$ cat src/rtl/stall_unit.sv
// stall_unit: pipeline hazard detector for a MIPS-style core.
//   Detects load-use hazards against the instruction in EX and mult/div
//   hazards against a multi-cycle HI/LO unit, and tracks HI/LO occupancy.
//
// Ports
//   clock, reset            rising-edge clock, synchronous active-high reset
//   id_rs, id_rt            source register fields of the instruction in ID
//   id_use_rs, id_use_rt    ID instruction actually reads rs / rt
//   id_use_md               ID instruction touches HI/LO (mult/div/mfhi/mflo/mthi/mtlo)
//   ex_mem_read, ex_rd      EX instruction is a load, and its destination
//   md_start, md_is_div     mult/div issuing in EX this cycle, and which kind
//   OR1_out                 stall: hold PC and IF/ID, bubble ID/EX
//   md_busy                 HI/LO unit occupied
//   stall_cnt               number of stalled cycles since reset
//
// Parameters
//   MULT_LAT, DIV_LAT       busy cycles after issue (1..15)
//
// Configuration macro
//   STALL_UNIT_STALL_CNT_EN  defined: stall_cnt is a saturating counter
//                            undefined: stall_cnt is tied to zero
//
// FSM
//   state | meaning
//   IDLE  | HI/LO unit free, cnt == 0
//   BUSY  | mult/div in flight, cnt = busy cycles remaining (>= 1)
module stall_unit #(
  parameter int MULT_LAT = 5,
  parameter int DIV_LAT  = 10
) (
  input  logic        clock,
  input  logic        reset,
  input  logic [4:0]  id_rs,
  input  logic [4:0]  id_rt,
  input  logic        id_use_rs,
  input  logic        id_use_rt,
  input  logic        id_use_md,
  input  logic        ex_mem_read,
  input  logic [4:0]  ex_rd,
  input  logic        md_start,
  input  logic        md_is_div,
  output logic        OR1_out,
  output logic        md_busy,
  output logic [31:0] stall_cnt
);

  typedef enum logic {IDLE, BUSY} state_t;

  localparam logic [3:0] MULT_CNT = 4'(MULT_LAT);
  localparam logic [3:0] DIV_CNT  = 4'(DIV_LAT);

  state_t     state, state_nxt;
  logic [3:0] cnt, cnt_nxt;
  logic       lu, mh;

  always_ff @(posedge clock) begin
    if (reset) begin
      state <= IDLE;
      cnt   <= 4'd0;
    end else begin
      state <= state_nxt;
      cnt   <= cnt_nxt;
    end
  end

  always_comb begin
    state_nxt = state;
    cnt_nxt   = cnt;
    if (md_start) begin
      // A new issue always (re)loads the latency, also while BUSY.
      state_nxt = BUSY;
      cnt_nxt   = md_is_div ? DIV_CNT : MULT_CNT;
    end else begin
      case (state)
        IDLE: cnt_nxt = 4'd0;
        BUSY: begin
          // cnt <= 1 rather than == 1 so the counter can never wrap.
          if (cnt <= 4'd1) begin
            state_nxt = IDLE;
            cnt_nxt   = 4'd0;
          end else begin
            cnt_nxt = cnt - 4'd1;
          end
        end
        default: begin
          state_nxt = IDLE;
          cnt_nxt   = 4'd0;
        end
      endcase
    end
  end

  assign md_busy = (state == BUSY);

  assign lu = ex_mem_read && (ex_rd != 5'd0) &&
              ((id_use_rs && (ex_rd == id_rs)) || (id_use_rt && (ex_rd == id_rt)));

  // While reset is held the occupancy is already considered gone, even in
  // the first reset cycle where the registered md_busy is still high.
  assign mh = id_use_md && (md_start || (md_busy && !reset));

  assign OR1_out = lu || mh;

`ifdef STALL_UNIT_STALL_CNT_EN
  logic [31:0] stall_q;

  always_ff @(posedge clock) begin
    if (reset) begin
      stall_q <= 32'h0;
    end else if (OR1_out && (stall_q != 32'hFFFF_FFFF)) begin
      stall_q <= stall_q + 32'd1;
    end
  end

  assign stall_cnt = stall_q;
`else
  assign stall_cnt = 32'h0;
`endif

endmodule

$ cat config.mk
export PLATFORM = asap7
export DESIGN_NAME = stall_unit
export DESIGN_NICKNAME = d
export VERILOG_FILES = /design/src/rtl/stall_unit.sv
export SDC_FILE = /design/constraint.sdc
export NUM_CORES = 1
export LEC_CHECK = 0
export BUFFER_PORTS_ARGS = -buffer_cell BUFx2_ASAP7_75t_R
export CORE_UTILIZATION = 39
export CORNER = TC
export CTS_CLUSTER_DIAMETER = 25
export DETAILED_ROUTE_END_ITERATION = 6
export PLACE_DENSITY = 0.78
export RECOVER_POWER = 100
export SETUP_SLACK_MARGIN = 40.0
export SYNTH_ARGS = -nofsm -noshare
export SYNTH_HDL_FRONTEND = slang
export SYNTH_SLANG_ARGS = --single-unit
export TNS_END_PERCENT = 10
$ cat constraint.sdc
# times in ps, capacitances in fF
create_clock -name clock -period 255 [get_ports clock]
set_clock_uncertainty 20 [all_clocks]
set_input_delay 38.25 -clock clock [delete_from_list [all_inputs] [get_ports clock]]
set_output_delay 38.25 -clock clock [all_outputs]
set_load 1 [all_outputs]
$ cat asap7_excerpts/config.mk
# Some lines of asap7/config.mk
# A value set with ?= is a default, which the design's own settings replace.
export DONT_USE_CELLS          = *x1p*_ASAP7* *xp*_ASAP7*
export DONT_USE_CELLS          += SDF* ICG*
export PLACE_DENSITY ?= 0.60
export MIN_ROUTING_LAYER       ?= M2
export MIN_CLK_ROUTING_LAYER   ?= M4
export MAX_ROUTING_LAYER       ?= M7
$ cat asap7_excerpts/tech.lef
# Some lines of asap7/lef/asap7_tech_1x_201209.lef
LAYER M2
  TYPE ROUTING ;
  DIRECTION HORIZONTAL ;
  WIDTH 0.018 ;
  PITCH 0.045 0.036 ;
END M2
LAYER M3
  TYPE ROUTING ;
  DIRECTION VERTICAL ;
  PITCH 0.036 ;
  WIDTH 0.018 ;
END M3
LAYER M4
  TYPE ROUTING ;
  DIRECTION HORIZONTAL ;
  PITCH 0.048 ;
  WIDTH 0.024 ;
END M4
LAYER M5
  TYPE ROUTING ;
  DIRECTION VERTICAL ;
  PITCH 0.048 ;
  WIDTH 0.024 ;
END M5
LAYER M6
  TYPE ROUTING ;
  DIRECTION HORIZONTAL ;
  PITCH 0.064 ;
  WIDTH 0.032 ;
END M6
LAYER M7
  TYPE ROUTING ;
  DIRECTION VERTICAL ;
  PITCH 0.064 ;
  WIDTH 0.032 ;
  TYPE ROUTING ;
  DIRECTION VERTICAL ;
END M7
# Some lines of asap7/lef/asap7sc7p5t_28_R_1x_220121a.lef
SITE asap7sc7p5t
  CLASS CORE ;
  SIZE 0.054 BY 0.270 ;
END asap7sc7p5t
$ cat asap7_excerpts/setRC.tcl
# Some lines of asap7/setRC.tcl
# kohm/um and fF/um, for estimates until the routed wires are extracted.
set_layer_rc -layer M2 -resistance 4.62311E-02 -capacitance 1.84542E-01
set_layer_rc -layer M3 -resistance 3.63251E-02 -capacitance 1.53955E-01
set_layer_rc -layer M4 -resistance 2.03083E-02 -capacitance 1.89434E-01
set_layer_rc -layer M5 -resistance 1.93005E-02 -capacitance 1.71593E-01
set_layer_rc -layer M6 -resistance 1.18619E-02 -capacitance 1.76146E-01
set_layer_rc -layer M7 -resistance 1.25311E-02 -capacitance 1.47030E-01
set_wire_rc -signal -resistance 3.23151E-02 -capacitance 1.73323E-01
set_wire_rc -clock -resistance 5.13971E-02 -capacitance 1.44549E-01
$ cat asap7_excerpts/cells.lib
/* Excerpt of the cell library that the flow read, with its values unchanged. Cells: for some kinds
   of gate, the type with the most instances after synthesis of run 1. Some cells of the worst setup
   path after layout of run 1 are included. Some of that path's arcs have their delay table, in
   full. Where several tables fit an arc's edges, the slowest sets its delay; tables that set no
   delay on this path are left out. All files have the units and conditions of the first. Everything
   else is left out. */
/* asap7/lib/NLDM/asap7sc7p5t_AO_RVT_TT_nldm_211120.lib.gz */
library (asap7sc7p5t_AO_RVT_TT_nldm_211120) {
  delay_model : table_lookup;
  capacitive_load_unit (1,ff);
  leakage_power_unit : "1pW";
  time_unit : "1ps";
  voltage_unit : "1V";
  input_threshold_pct_fall : 50;
  input_threshold_pct_rise : 50;
  nom_temperature : 25;
  nom_voltage : 0.7;
  output_threshold_pct_fall : 50;
  output_threshold_pct_rise : 50;
  slew_lower_threshold_pct_fall : 10;
  slew_lower_threshold_pct_rise : 10;
  slew_upper_threshold_pct_fall : 90;
  slew_upper_threshold_pct_rise : 90;
  operating_conditions (PVT_0P7V_25C) {
    process : 1;
    temperature : 25;
    voltage : 0.7;
  }
  lu_table_template (delay_template_7x7_x1) {
    variable_1 : input_net_transition;
    variable_2 : total_output_net_capacitance;
  }
  cell (AO21x2_ASAP7_75t_R) {
    area : 0.10206;
    pin (Y) {
      direction : output;
      function : "(A1 * A2) + (B)";
      max_capacitance : 92.16;
      timing () {
        related_pin : "B";
        timing_sense : positive_unate;
        timing_type : combinational;
        when : "(!A1 * A2)";
        cell_rise (delay_template_7x7_x1) {
          index_1 ("5, 10, 20, 40, 80, 160, 320");
          index_2 ("1.44, 2.88, 5.76, 11.52, 23.04, 46.08, 92.16");
          values ( \
            "15.6328, 18.9114, 24.8906, 36.4369, 59.3044, 104.916, 196.065", \
            "17.4474, 20.7418, 26.7015, 38.2107, 61.1493, 106.752, 197.889", \
            "20.6927, 23.9607, 29.9539, 41.5236, 64.4069, 110.035, 201.192", \
            "25.7721, 29.0122, 35.1681, 46.7278, 69.6303, 115.288, 206.426", \
            "32.6044, 36.0854, 42.1554, 53.7693, 76.815, 122.396, 213.526", \
            "41.605, 45.3627, 51.5856, 63.1861, 86.0922, 131.777, 223.035", \
            "52.6921, 56.9721, 63.6187, 75.3216, 98.082, 143.785, 235.046" \
          );
        }
      }
    }
    pin (A1) {
      direction : input;
      capacitance : 0.556339;
    }
    pin (A2) {
      direction : input;
      capacitance : 0.5718;
    }
    pin (B) {
      direction : input;
      capacitance : 0.572446;
    }
  }
}
/* asap7/lib/NLDM/asap7sc7p5t_INVBUF_RVT_TT_nldm_220122.lib.gz */
library (asap7sc7p5t_INVBUF_RVT_TT_nldm_211120) {
  lu_table_template (delay_template_7x7_x1) {
    variable_1 : input_net_transition;
    variable_2 : total_output_net_capacitance;
  }
  cell (BUFx2_ASAP7_75t_R) {
    area : 0.0729;
    leakage_power () {
      value : 136.426;
    }
    pin (Y) {
      direction : output;
      function : "A";
      max_capacitance : 92.16;
    }
    pin (A) {
      direction : input;
      capacitance : 0.534279;
    }
  }
  cell (BUFx4f_ASAP7_75t_R) {
    area : 0.11664;
    pin (Y) {
      direction : output;
      function : "A";
      max_capacitance : 184.32;
      timing () {
        related_pin : "A";
        timing_sense : positive_unate;
        timing_type : combinational;
        cell_fall (delay_template_7x7_x1) {
          index_1 ("5, 10, 20, 40, 80, 160, 320");
          index_2 ("2.88, 5.76, 11.52, 23.04, 46.08, 92.16, 184.32");
          values ( \
            "17.5583, 20.5875, 25.786, 35.4786, 54.4053, 92.0389, 167.31", \
            "19.3682, 22.2991, 27.5197, 37.2111, 56.1482, 93.8248, 169.025", \
            "22.941, 25.9408, 31.1485, 40.7929, 59.7147, 97.3682, 172.606", \
            "29.1482, 32.2832, 37.5894, 47.3104, 66.2207, 103.872, 179.093", \
            "37.6572, 41.0096, 46.4767, 56.3074, 75.2479, 112.885, 188.077", \
            "49.3272, 53.0293, 58.8719, 68.9032, 87.8997, 125.603, 200.791", \
            "65.1714, 69.4228, 75.8664, 86.4103, 105.288, 142.726, 217.684" \
          );
        }
      }
    }
    pin (A) {
      direction : input;
      capacitance : 1.00419;
    }
  }
}
/* asap7/lib/NLDM/asap7sc7p5t_SEQ_RVT_TT_nldm_220123.lib */
library (asap7sc7p5t_SEQ_RVT_TT_nldm_220123) {
  cell (DFFHQNx1_ASAP7_75t_R) {
    area : 0.2916;
    leakage_power () {
      value : 229.737;
    }
    pin (QN) {
      direction : output;
      function : "IQN";
      max_capacitance : 46.08;
    }
    pin (CLK) {
      direction : input;
      capacitance : 0.474736;
    }
    pin (D) {
      direction : input;
      capacitance : 0.558822;
    }
    ff (IQN,IQNN) {
      clocked_on : "CLK";
      next_state : "!D";
    }
  }
}
/* asap7/lib/NLDM/asap7sc7p5t_SIMPLE_RVT_TT_nldm_211120.lib.gz */
library (asap7sc7p5t_SIMPLE_RVT_TT_nldm_211120) {
  cell (XNOR2x2_ASAP7_75t_R) {
    area : 0.16038;
    leakage_power () {
      value : 236.537;
    }
    pin (Y) {
      direction : output;
      function : "(A * B) + (!A * !B)";
      max_capacitance : 92.16;
    }
    pin (A) {
      direction : input;
      capacitance : 0.972655;
    }
    pin (B) {
      direction : input;
      capacitance : 0.940348;
    }
  }
}
-- After elaboration in Yosys (flattened, before gate mapping)
Cells that the tools add are included.
- equality and inequality tests: 2
- muxes and demuxes: 7
- $lt $le $gt $ge: 1
- bitwise operators: 1
- reductions and logical operators: 11
- add/subtract/negate cells: 1
- operators by type and width (cell ; count):
    2-to-1 mux 4 bit ; 3
    equality test 5 bit ; 2
    one-hot mux 4 bit (2 select lines) ; 1
    logical AND 1 bit ; 6
    nonzero test 5 bit ; 1
    less-or-equal comparator 4 x 1 -> 1 bit (second input constant) ; 1
    subtractor 4 x 1 -> 4 bit (second input constant) ; 1
    logical OR 1 bit ; 3
    2-to-1 mux 1 bit ; 3
    logical NOT 1 bit ; 1
    NOT 1 bit ; 1
- logic and storage cells: 25
- output and inout port bits: 34
- bits in registers: 5
- input bits: 23

-- Logic depth before layout (Yosys ltp)
Gate-level depths: netlist of run 1.
- word-level depth: 5
- mapped depth: 5
- depth with buffers taken out: 5

-- Worst setup path before layout of run 1
Ideal clock, no wire load.
- path type: input port to output port
- start: input ex_rd[0]
- end: output OR1_out
- stages on the path: 5
- path buffers: 0
- arrival: 158.4 ps
- slack: 38.4 ps
- data required time: 196.8 ps
- path through: XNOR2x2 -> AND4x1 -> AND3x1 -> OA211x2 -> AO21x2
- longest elaborated chain between the ends: 5
- elaborated cells between the ends (all ways): 9
- classes of those cells: 2 x eq/ne; 7 x reduce/logical
- ends and longest elaborated chain (item ; RTL line ; text):
    start, declared ; 39 ; input logic [4:0] ex_rd,
    equality test 5 bit ; 96 ; ((id_use_rs && (ex_rd == id_rs)) || (id_use_rt && (ex_rd == id_rt)));
    logical AND 1 bit ; 96 ;
    logical OR 1 bit ; 96 ;
    logical AND 1 bit (*) ; 95 ; assign lu = ex_mem_read && (ex_rd != 5'd0) &&
    logical OR 1 bit (*) ; 102 ; assign OR1_out = lu || mh;
    end, declared ; 42 ; output logic OR1_out,
Mark *: on every way between the ends. The rest lies on a longest branch, timed or not.

-- Final worst setup path of run 1
- start: input id_rs[4]
- end: output OR1_out
- longest elaborated chain between the ends: 5
- ends and longest elaborated chain (item ; RTL line ; text):
    start, declared ; 33 ; input logic [4:0] id_rs,
    equality test 5 bit ; 96 ;
    logical AND 1 bit ; 96 ;
    logical OR 1 bit ; 96 ;
    logical AND 1 bit ; 95 ;
    logical OR 1 bit ; 102 ;
No other way between the ends.

-- Use of the excerpt's cells after synthesis of run 1
- cells by type (cell type ; count ; area (um^2)):
    BUFx2 ; 32 ; 2.333
    XNOR2x2 ; 9 ; 1.443
    DFFHQNx1 ; 5 ; 1.458
    AO21x2 ; 1 ; 0.102
    types not in the excerpt (18) ; 29 ; 2.814
    total ; 76 ; 8.150

-- Worst setup path after layout of run 1, arc by arc
With extracted wires. A load is pins plus wire; the timer also models wire resistance, so a delay can differ from the table's value at that load.
- path type: input port to output port
- arrival at the input port: 38.2 ps
- arcs (cell type ; timing arc ; edge in and out ; wire delay to the input (ps) ; input slew (ps) ; fanout ; load capacitance (fF) ; cell delay (ps)):
    BUFx4f ; A -> Y ; fall -> fall ; 0.1 ; 0.3 ; 1 ; 1.41 ; 14.2
    XNOR2x2 ; A -> Y ; fall -> rise ; 0.2 ; 7.1 ; 1 ; 1.01 ; 28.5
    AND4x1 ; A -> Y ; rise -> rise ; 0.2 ; 10.6 ; 1 ; 0.63 ; 27.2
    AND3x1 ; C -> Y ; rise -> rise ; 0.0 ; 13.6 ; 1 ; 0.64 ; 24.5
    OA211x2 ; A1 -> Y ; rise -> rise ; 0.1 ; 11.9 ; 1 ; 0.68 ; 25.8
    AO21x2 ; B -> Y ; rise -> rise ; 0.1 ; 10.9 ; 1 ; 0.79 ; 16.2
    BUFx3 ; A -> Y ; rise -> rise ; 0.1 ; 9.0 ; 1 ; 1.39 ; 16.6
- arrival: 192.1 ps
- data required time: 196.7 ps
- slack: 4.6 ps

==> results_dict.tcl, run 1 <==
set metrics [dict create \
    fillers 113 \
    numCtsBuffers 3 \
    hold_viol_final 0 \
    die_height_um 6.571 \
    end_kind "primary output" \
    core-area_um2 19.60 \
    fmax_mhz 3994 \
    layout_setup_ws_ps 4.608 \
    placed_area_um2 9.856 \
    slew_headroom_pct 86.46 \
    via_per_inst 4.533 \
    vdd_drop_max_uv 2311 \
    synth_compound_area_share_pct 13.24 \
    ant_nets 0 \
    finalCritPeriodShare_pct 98.19 \
    wl_um 177 \
    yosysUniqueCellTypes 22 \
    tightest_slew_ps 43.33 \
    power_frac_seq_pct 31.3 \
    cts.sinks 5 \
    ys_async_sr_fraction_pct 0 \
    intPower_mw 0.05975 \
    synth_fa_ha_area_share_pct 0 \
    setup_tns_ps 0 \
    swShare_pct 27.62 \
    ff2ff_setup_slack_ps 50 \
    synth_top_area_cell "BUFx2" \
    finalCriticalPeriod_ps 250.4 \
    ios 57 \
    cp.required_ps 197 \
    clkTransAtPathRegs_ps 12 \
    syn_inst 76 \
    wl_per_cell_um 1.292 \
    n_antenna_cell 0 \
    syn_area_um2 8.150 \
    syn_avg_cell_area_um2 0.1072 \
    finalPower_mw 0.08256 \
    p_leak_nw 8.759 \
    yosysSeqAreaShare_pct 17.89 \
    min_path_cells 3 \
    yosysTopAreaCellShare_pct 28.62 \
    hold_ws_ps 12.53 \
    synthSimpleGateAreaFrac_pct 16.28 \
    grt-ovfl-total 0 \
    std_cell_rows 16 \
    cp-start-kind "input pin" \
    drive_above_1_share_pct 45.71 \
    final_cell_mix "32 x TIELOx1, 18 x BUFx2, 9 x XNOR2x2" \
    vias 621 \
    first_global_vias 669 \
    place.gp.congestion 0.5457 \
    final_area_um2 11.28 \
    min_to "cnt[1]" \
    maxCapViolCount 0 \
    cts_root_buf "BUFx2" \
    seq_area_um2 1.458 \
    hp-class "in -> reg" \
    final_nets 129 \
    portBuffers 24 \
    power_frac_clock_pct 30.7 \
    power_density_nw_per_um2 7316 \
    yosysWarnings 1 \
    slew_viol_final 0 \
    place_hpwl_um 158.6 \
    initial_utilization_pct 41.59 \
    ys_top_cells_by_area "BUFx2 29%, DFFHQNx1 18%, XNOR2x2 18%" \
    timing.rr.start "cnt[1]" \
    status "complete, no violations" \
    rsz0062_at_grt "yes" \
    setup-violations-final 0 \
    dr.pass1.iters 1 \
    p_sw_mw 0.02281 \
    multiInputGateArea_um2 4.184 \
    worstHoldStart "reset" \
    htreeDepth 1 \
    synthXorXnorAreaFrac_pct 21.82 \
    drtIter0Drc 0 \
    critical_path.max_fanout 1 \
    route.detailed.drc 0 \
    track_usage_pct 5.260 \
    worstRegToRegCells 5 \
    fin_cells 137 \
    path_class "in -> out" \
    dp_cells 131 \
    fin_util_pct 57.59 \
    pre_cts_slack_ps -4.517 \
    synth_comb_area_leader "buffers and inverters" \
    die_width_um 6.571 \
    ys.flop_type "DFFHQNx1" \
    final_common_cell "TIELOx1" \
    clock_latency_ps 36 \
    combPwrFrac_pct 38.1 \
    synth-seq-cells 5 \
    grt_pass1_wl_um 278 \
    cts_tree "built" \
    area_delta_synth_final_pct 38.47 \
    postCtsSetupRepairBufs 0 \
    die-area_um2 43.18 \
    grt_start_max_net_pins 7 \
    reg2reg_to "cnt[2]" \
    cts_buffer_depth 2 \
    cp.arrival_ps 192 \
]
[layout make-up]
class / count / share of cell area [%]
well taps: 32 / 8.269
tie cells: 32 / 12.40
repair buffers: 26 / 25.58
flip-flops and latches: 5 / 12.92
inverters: 3 / 1.163
multi-input cells: 35 / 37.08
clock buffers: 4 / 2.584
[cell usage after synthesis, types with 2 or more instances]
master,n
AND3x1,4
AND4x1,2
AOI21x1,3
BUFx2,32
DFFHQNx1,5
INVx1,3
NOR2x1,2
OA21x2,3
XNOR2x2,9
[per-layer routing]
metal	track usage, %	wire length (um)
M6	0	0
M7	0	0
M2	7.061	42
M5	4.361	20
M4	6.436	42
M3	8.832	72
[repair_timing]
action,CTS,global route
resized for setup,31,0
hold buffers,2,0
hold endpoints to repair,1,0
pin swaps,11,0
endpoints found under the setup margin,1,1
[registers in the layout, summed over array words and instances (netlist names)]
name,cells
cnt,4
md_busy,1
[worst max-delay path, stage by stage]
cell	delay [ps]
BUFx4f	14
XNOR2x2	28
AND4x1	27
AND3x1	24
OA211x2	26
AO21x2	16
BUFx3	17
[how the worst max path moves through the flow]
| stage | end | from | cells past startpoint | slack [ps] |
|---|---|---|---|---|
| 3_3_place_gp | OR1_out | ex_rd[0] | 7 | -5 |
| 4_1_cts | OR1_out | ex_rd[0] | 7 | 5 |
| 2_1_floorplan | OR1_out | ex_rd[0] | 5 | 39 |
| 6_report | OR1_out | id_rs[4] | 7 | 5 |
| 5_1_grt | OR1_out | ex_rd[3] | 7 | 2 |
| 3_5_place_dp | OR1_out | ex_rd[0] | 7 | -5 |
[power by group through the flow]
stage / Clock, mW / Combinational (mW) / Sequential, mW
after floorplan: 0 / 0.0243 / 0.0263
after global placement: 0 / 0.0255 / 0.0264
after detailed placement: 0 / 0.0258 / 0.0264
after CTS: 0.0257 / 0.0309 / 0.0258
after global routing: 0.0272 / 0.0328 / 0.0259
final: 0.0253 / 0.0314 / 0.0258
[kinds of logic after synthesis]
logic type | count (synthesis)
compound gates | 10
xor+xnor | 11
buf+inv | 35
other cells | 1
flops | 5
simple gates | 14
Note: power is estimated with default switching activity, not from simulation.
==> run 2, diff against run 1 <==
--- a/config.mk
+++ b/config.mk
@@ -5,12 +5,13 @@
 export SDC_FILE = /design/constraint.sdc
 export NUM_CORES = 1
 export LEC_CHECK = 0
+export ABC_AREA = 1
 export BUFFER_PORTS_ARGS = -buffer_cell BUFx2_ASAP7_75t_R
-export CORE_UTILIZATION = 39
+export CORE_UTILIZATION = 40
 export CORNER = TC
 export CTS_CLUSTER_DIAMETER = 25
 export DETAILED_ROUTE_END_ITERATION = 6
-export PLACE_DENSITY = 0.78
+export PLACE_DENSITY = 0.76
 export RECOVER_POWER = 100
 export SETUP_SLACK_MARGIN = 40.0
 export SYNTH_ARGS = -nofsm -noshare
--- a/constraint.sdc
+++ b/constraint.sdc
@@ -3,4 +3,4 @@
 set_clock_uncertainty 20 [all_clocks]
 set_input_delay 38.25 -clock clock [delete_from_list [all_inputs] [get_ports clock]]
 set_output_delay 38.25 -clock clock [all_outputs]
-set_load 1 [all_outputs]
+set_load 2 [all_outputs]
==> run 2 against run 1 <==
  * Critical path depth decreased by 2
  * Worst setup slack improved by 15 ps
  * Core utilization down 4.7 points
  * Area after synthesis up 17%
  * Flip-flop and latch count stayed put
  * Die area grew 9.6%
  * Critical endpoint unchanged
==> results_dict.tcl, run 2 <==
set metrics [dict create \
    dp_cells 143 \
    power_density_nw_per_um2 7467 \
    worst-path-buf-inv 2 \
    p_leak_nw 7.496 \
    grt_start_max_net_pins 6 \
    grt-ovfl-total 0 \
    synth_common_cells "32 x BUFx2, 9 x NAND2x1, 9 x XNOR2x2" \
    yosysMostFrequentCell "BUFx2" \
    critical_path.max_stage_delay_ps 61 \
    htreeDepth 1 \
    hold_ws_ps 1.925 \
    hp-class "in -> reg" \
    cts_tree "built" \
    fin_cells 149 \
    finalPower_mw 0.08709 \
    setup_tns_ps 0 \
    yosysSeqAreaShare_pct 15.31 \
    clock_latency_ps 36 \
    rsz0062_at_grt "yes" \
    layout_setup_ws_ps 19.39 \
    grt_pass1_wl_um 282 \
    vias 638 \
    wl_um 166 \
    first_global_vias 689 \
    hold_buffers 0 \
    path_cells "INVx3, AO21x1, NAND2x1, OAI21x1, BUFx2" \
    cts.sinks 5 \
    via_per_inst 4.282 \
    critPathSlowestCell "DFFHQNx1" \
    wl_per_cell_um 1.114 \
    die_width_um 6.878 \
    track_usage_pct 4.644 \
    die_height_um 6.878 \
    numCtsBuffers 3 \
    cts_buffer_depth 2 \
    cp.required_ps 197 \
    clkTransAtPathRegs_ps 13 \
    die-area_um2 47.31 \
    vdd_drop_max_uv 2448 \
    drtIter0Drc 0 \
    final_cell_mix "32 x TIELOx1, 30 x BUFx2, 10 x NAND2x1" \
    dr.pass1.iters 1 \
    slew_headroom_pct 81.74 \
    place_hpwl_um 157.9 \
    synth_top_area_cell "BUFx2" \
    final_nets 139 \
    path_class "reg -> out" \
    status "complete, no violations" \
    yosysUniqueCellTypes 20 \
    syn_area_um2 9.521 \
    finalCriticalPeriod_ps 235.6 \
    cts_root_buf "BUFx2" \
    critical_path.max_fanout 2 \
    slew_viol_final 0 \
    ys_async_sr_fraction_pct 0 \
    tightest_slew_ps 58.42 \
    std_cell_rows 17 \
    largest_reg_flops 4 \
    cp.arrival_ps 177 \
    fmax_mhz 4244 \
    hold_viol_final 0 \
    drive_above_1_share_pct 41.74 \
    yosysWarnings 1 \
    final_common_cell "TIELOx1" \
    initial_utilization_pct 43.16 \
    ant_nets 0 \
    ios 57 \
    worstRegToRegCells 7 \
    end_kind "primary output" \
    cp-start-kind "register" \
    ys.flop_type "DFFHQNx1" \
    min_path_cells 2 \
    finalCritPeriodShare_pct 92.40 \
    path_depth 5 \
    area_delta_synth_final_pct 22.51 \
    fillers 138 \
    syn_inst 86 \
    maxCapViolCount 0 \
    yosysTopAreaCellShare_pct 24.50 \
    route.detailed.drc 0 \
    synth-seq-cells 5 \
    syn_avg_cell_area_um2 0.1107 \
    ys_top_cells_by_area "BUFx2 25%, DFFHQNx1 15%, XNOR2x2 15%" \
    portBuffers 24 \
    largest_register "cnt" \
    place.gp.congestion 0.4781 \
    core-area_um2 22.06 \
    setup-violations-final 0 \
    cpLargestDelayFamily "flip-flops" \
    n_antenna_cell 0 \
    pre_cts_slack_ps 26.23 \
]
[run 2: changes by cell type after synthesis, sizes merged, moves of 3 or more]
cell,change
OAI21,+4
INV,+3
AND3,-4
NAND2,+10
[run 2: cells by family (layout without fill, tap and decap cells)]
logic type,count (synthesis),count (layout),synth area share [%]
and+or+nand+nor,19,19,21.13
buffers and inverters,39,37,31.55
xor gates and xnor gates,11,11,18.84
other,1,32,0.4594
DFF,5,5,15.31
AOI/OAI and AO/OA,11,11,12.71
[run 2: worst reg2reg max path: stages (launching register included)]
cell	delay, ps
DFFHQNx1	60
INVx3	12
BUFx2	18
BUFx2	17
OA21x2	24
NAND2x1	16
OA21x2	30
NOR2x2	9
[run 2: report_power, final]
group | leakage (nW) | switching (mW) | internal (mW)
logic | 6.10 | 0.0193 | 0.0157
registers | 1.13 | 0.00172 | 0.0247
clock network | 0.273 | 0.0100 | 0.0157
[run 2: worst paths after layout]
check	startpoint	end	slack [ps]
worst max-delay path	md_busy	OR1_out	19
worst min-delay path	reset	cnt[2]	2
worst max register to register	md_busy	cnt[0]	37
worst min register to register	md_busy	cnt[3]	55
[run 2: timing repair]
action                                  in CTS  in global routing
setup buffers                                1                  1
endpoints found under the setup margin       1                  1
pin swaps                                    1                  1
resized for setup                            1                  0
[run 2: metal layers]
| layer | wire (um) | vias to the layer above | global-route usage, % |
|---|---|---|---|
| M1 | - | 257 | - |
| M3 | 61 | 64 | 6.549 |
| M5 | 26 | 0 | 4.553 |
| M7 | 0 | - | 0 |
| M4 | 21 | 35 | 3.087 |
| M2 | 57 | 282 | 9.313 |
| M6 | 0 | 0 | 0 |
[run 2: cell type report]
type                            instances  area [um2]  share of cell area (%)
Clock buffer                            4      0.2916                   2.500
Inverter                                7      0.6707                   5.750
Multi-Input combinational cell         41       4.957                   42.50
Sequential cell                         5       1.458                   12.50
Tap cell                               34      0.9914                   8.500
Tie cell                               32       1.400                   12.00
Timing Repair Buffer                   26       1.895                   16.25
[run 2: metrics by stage]
stage | util (%) | area, um2
after detailed placement | 51.16 | 11.28
final | 52.88 | 11.66
after global placement | 51.16 | 11.28
after floorplan | - | 10.88
after CTS | 52.94 | 11.68
after global routing | 52.88 | 11.66
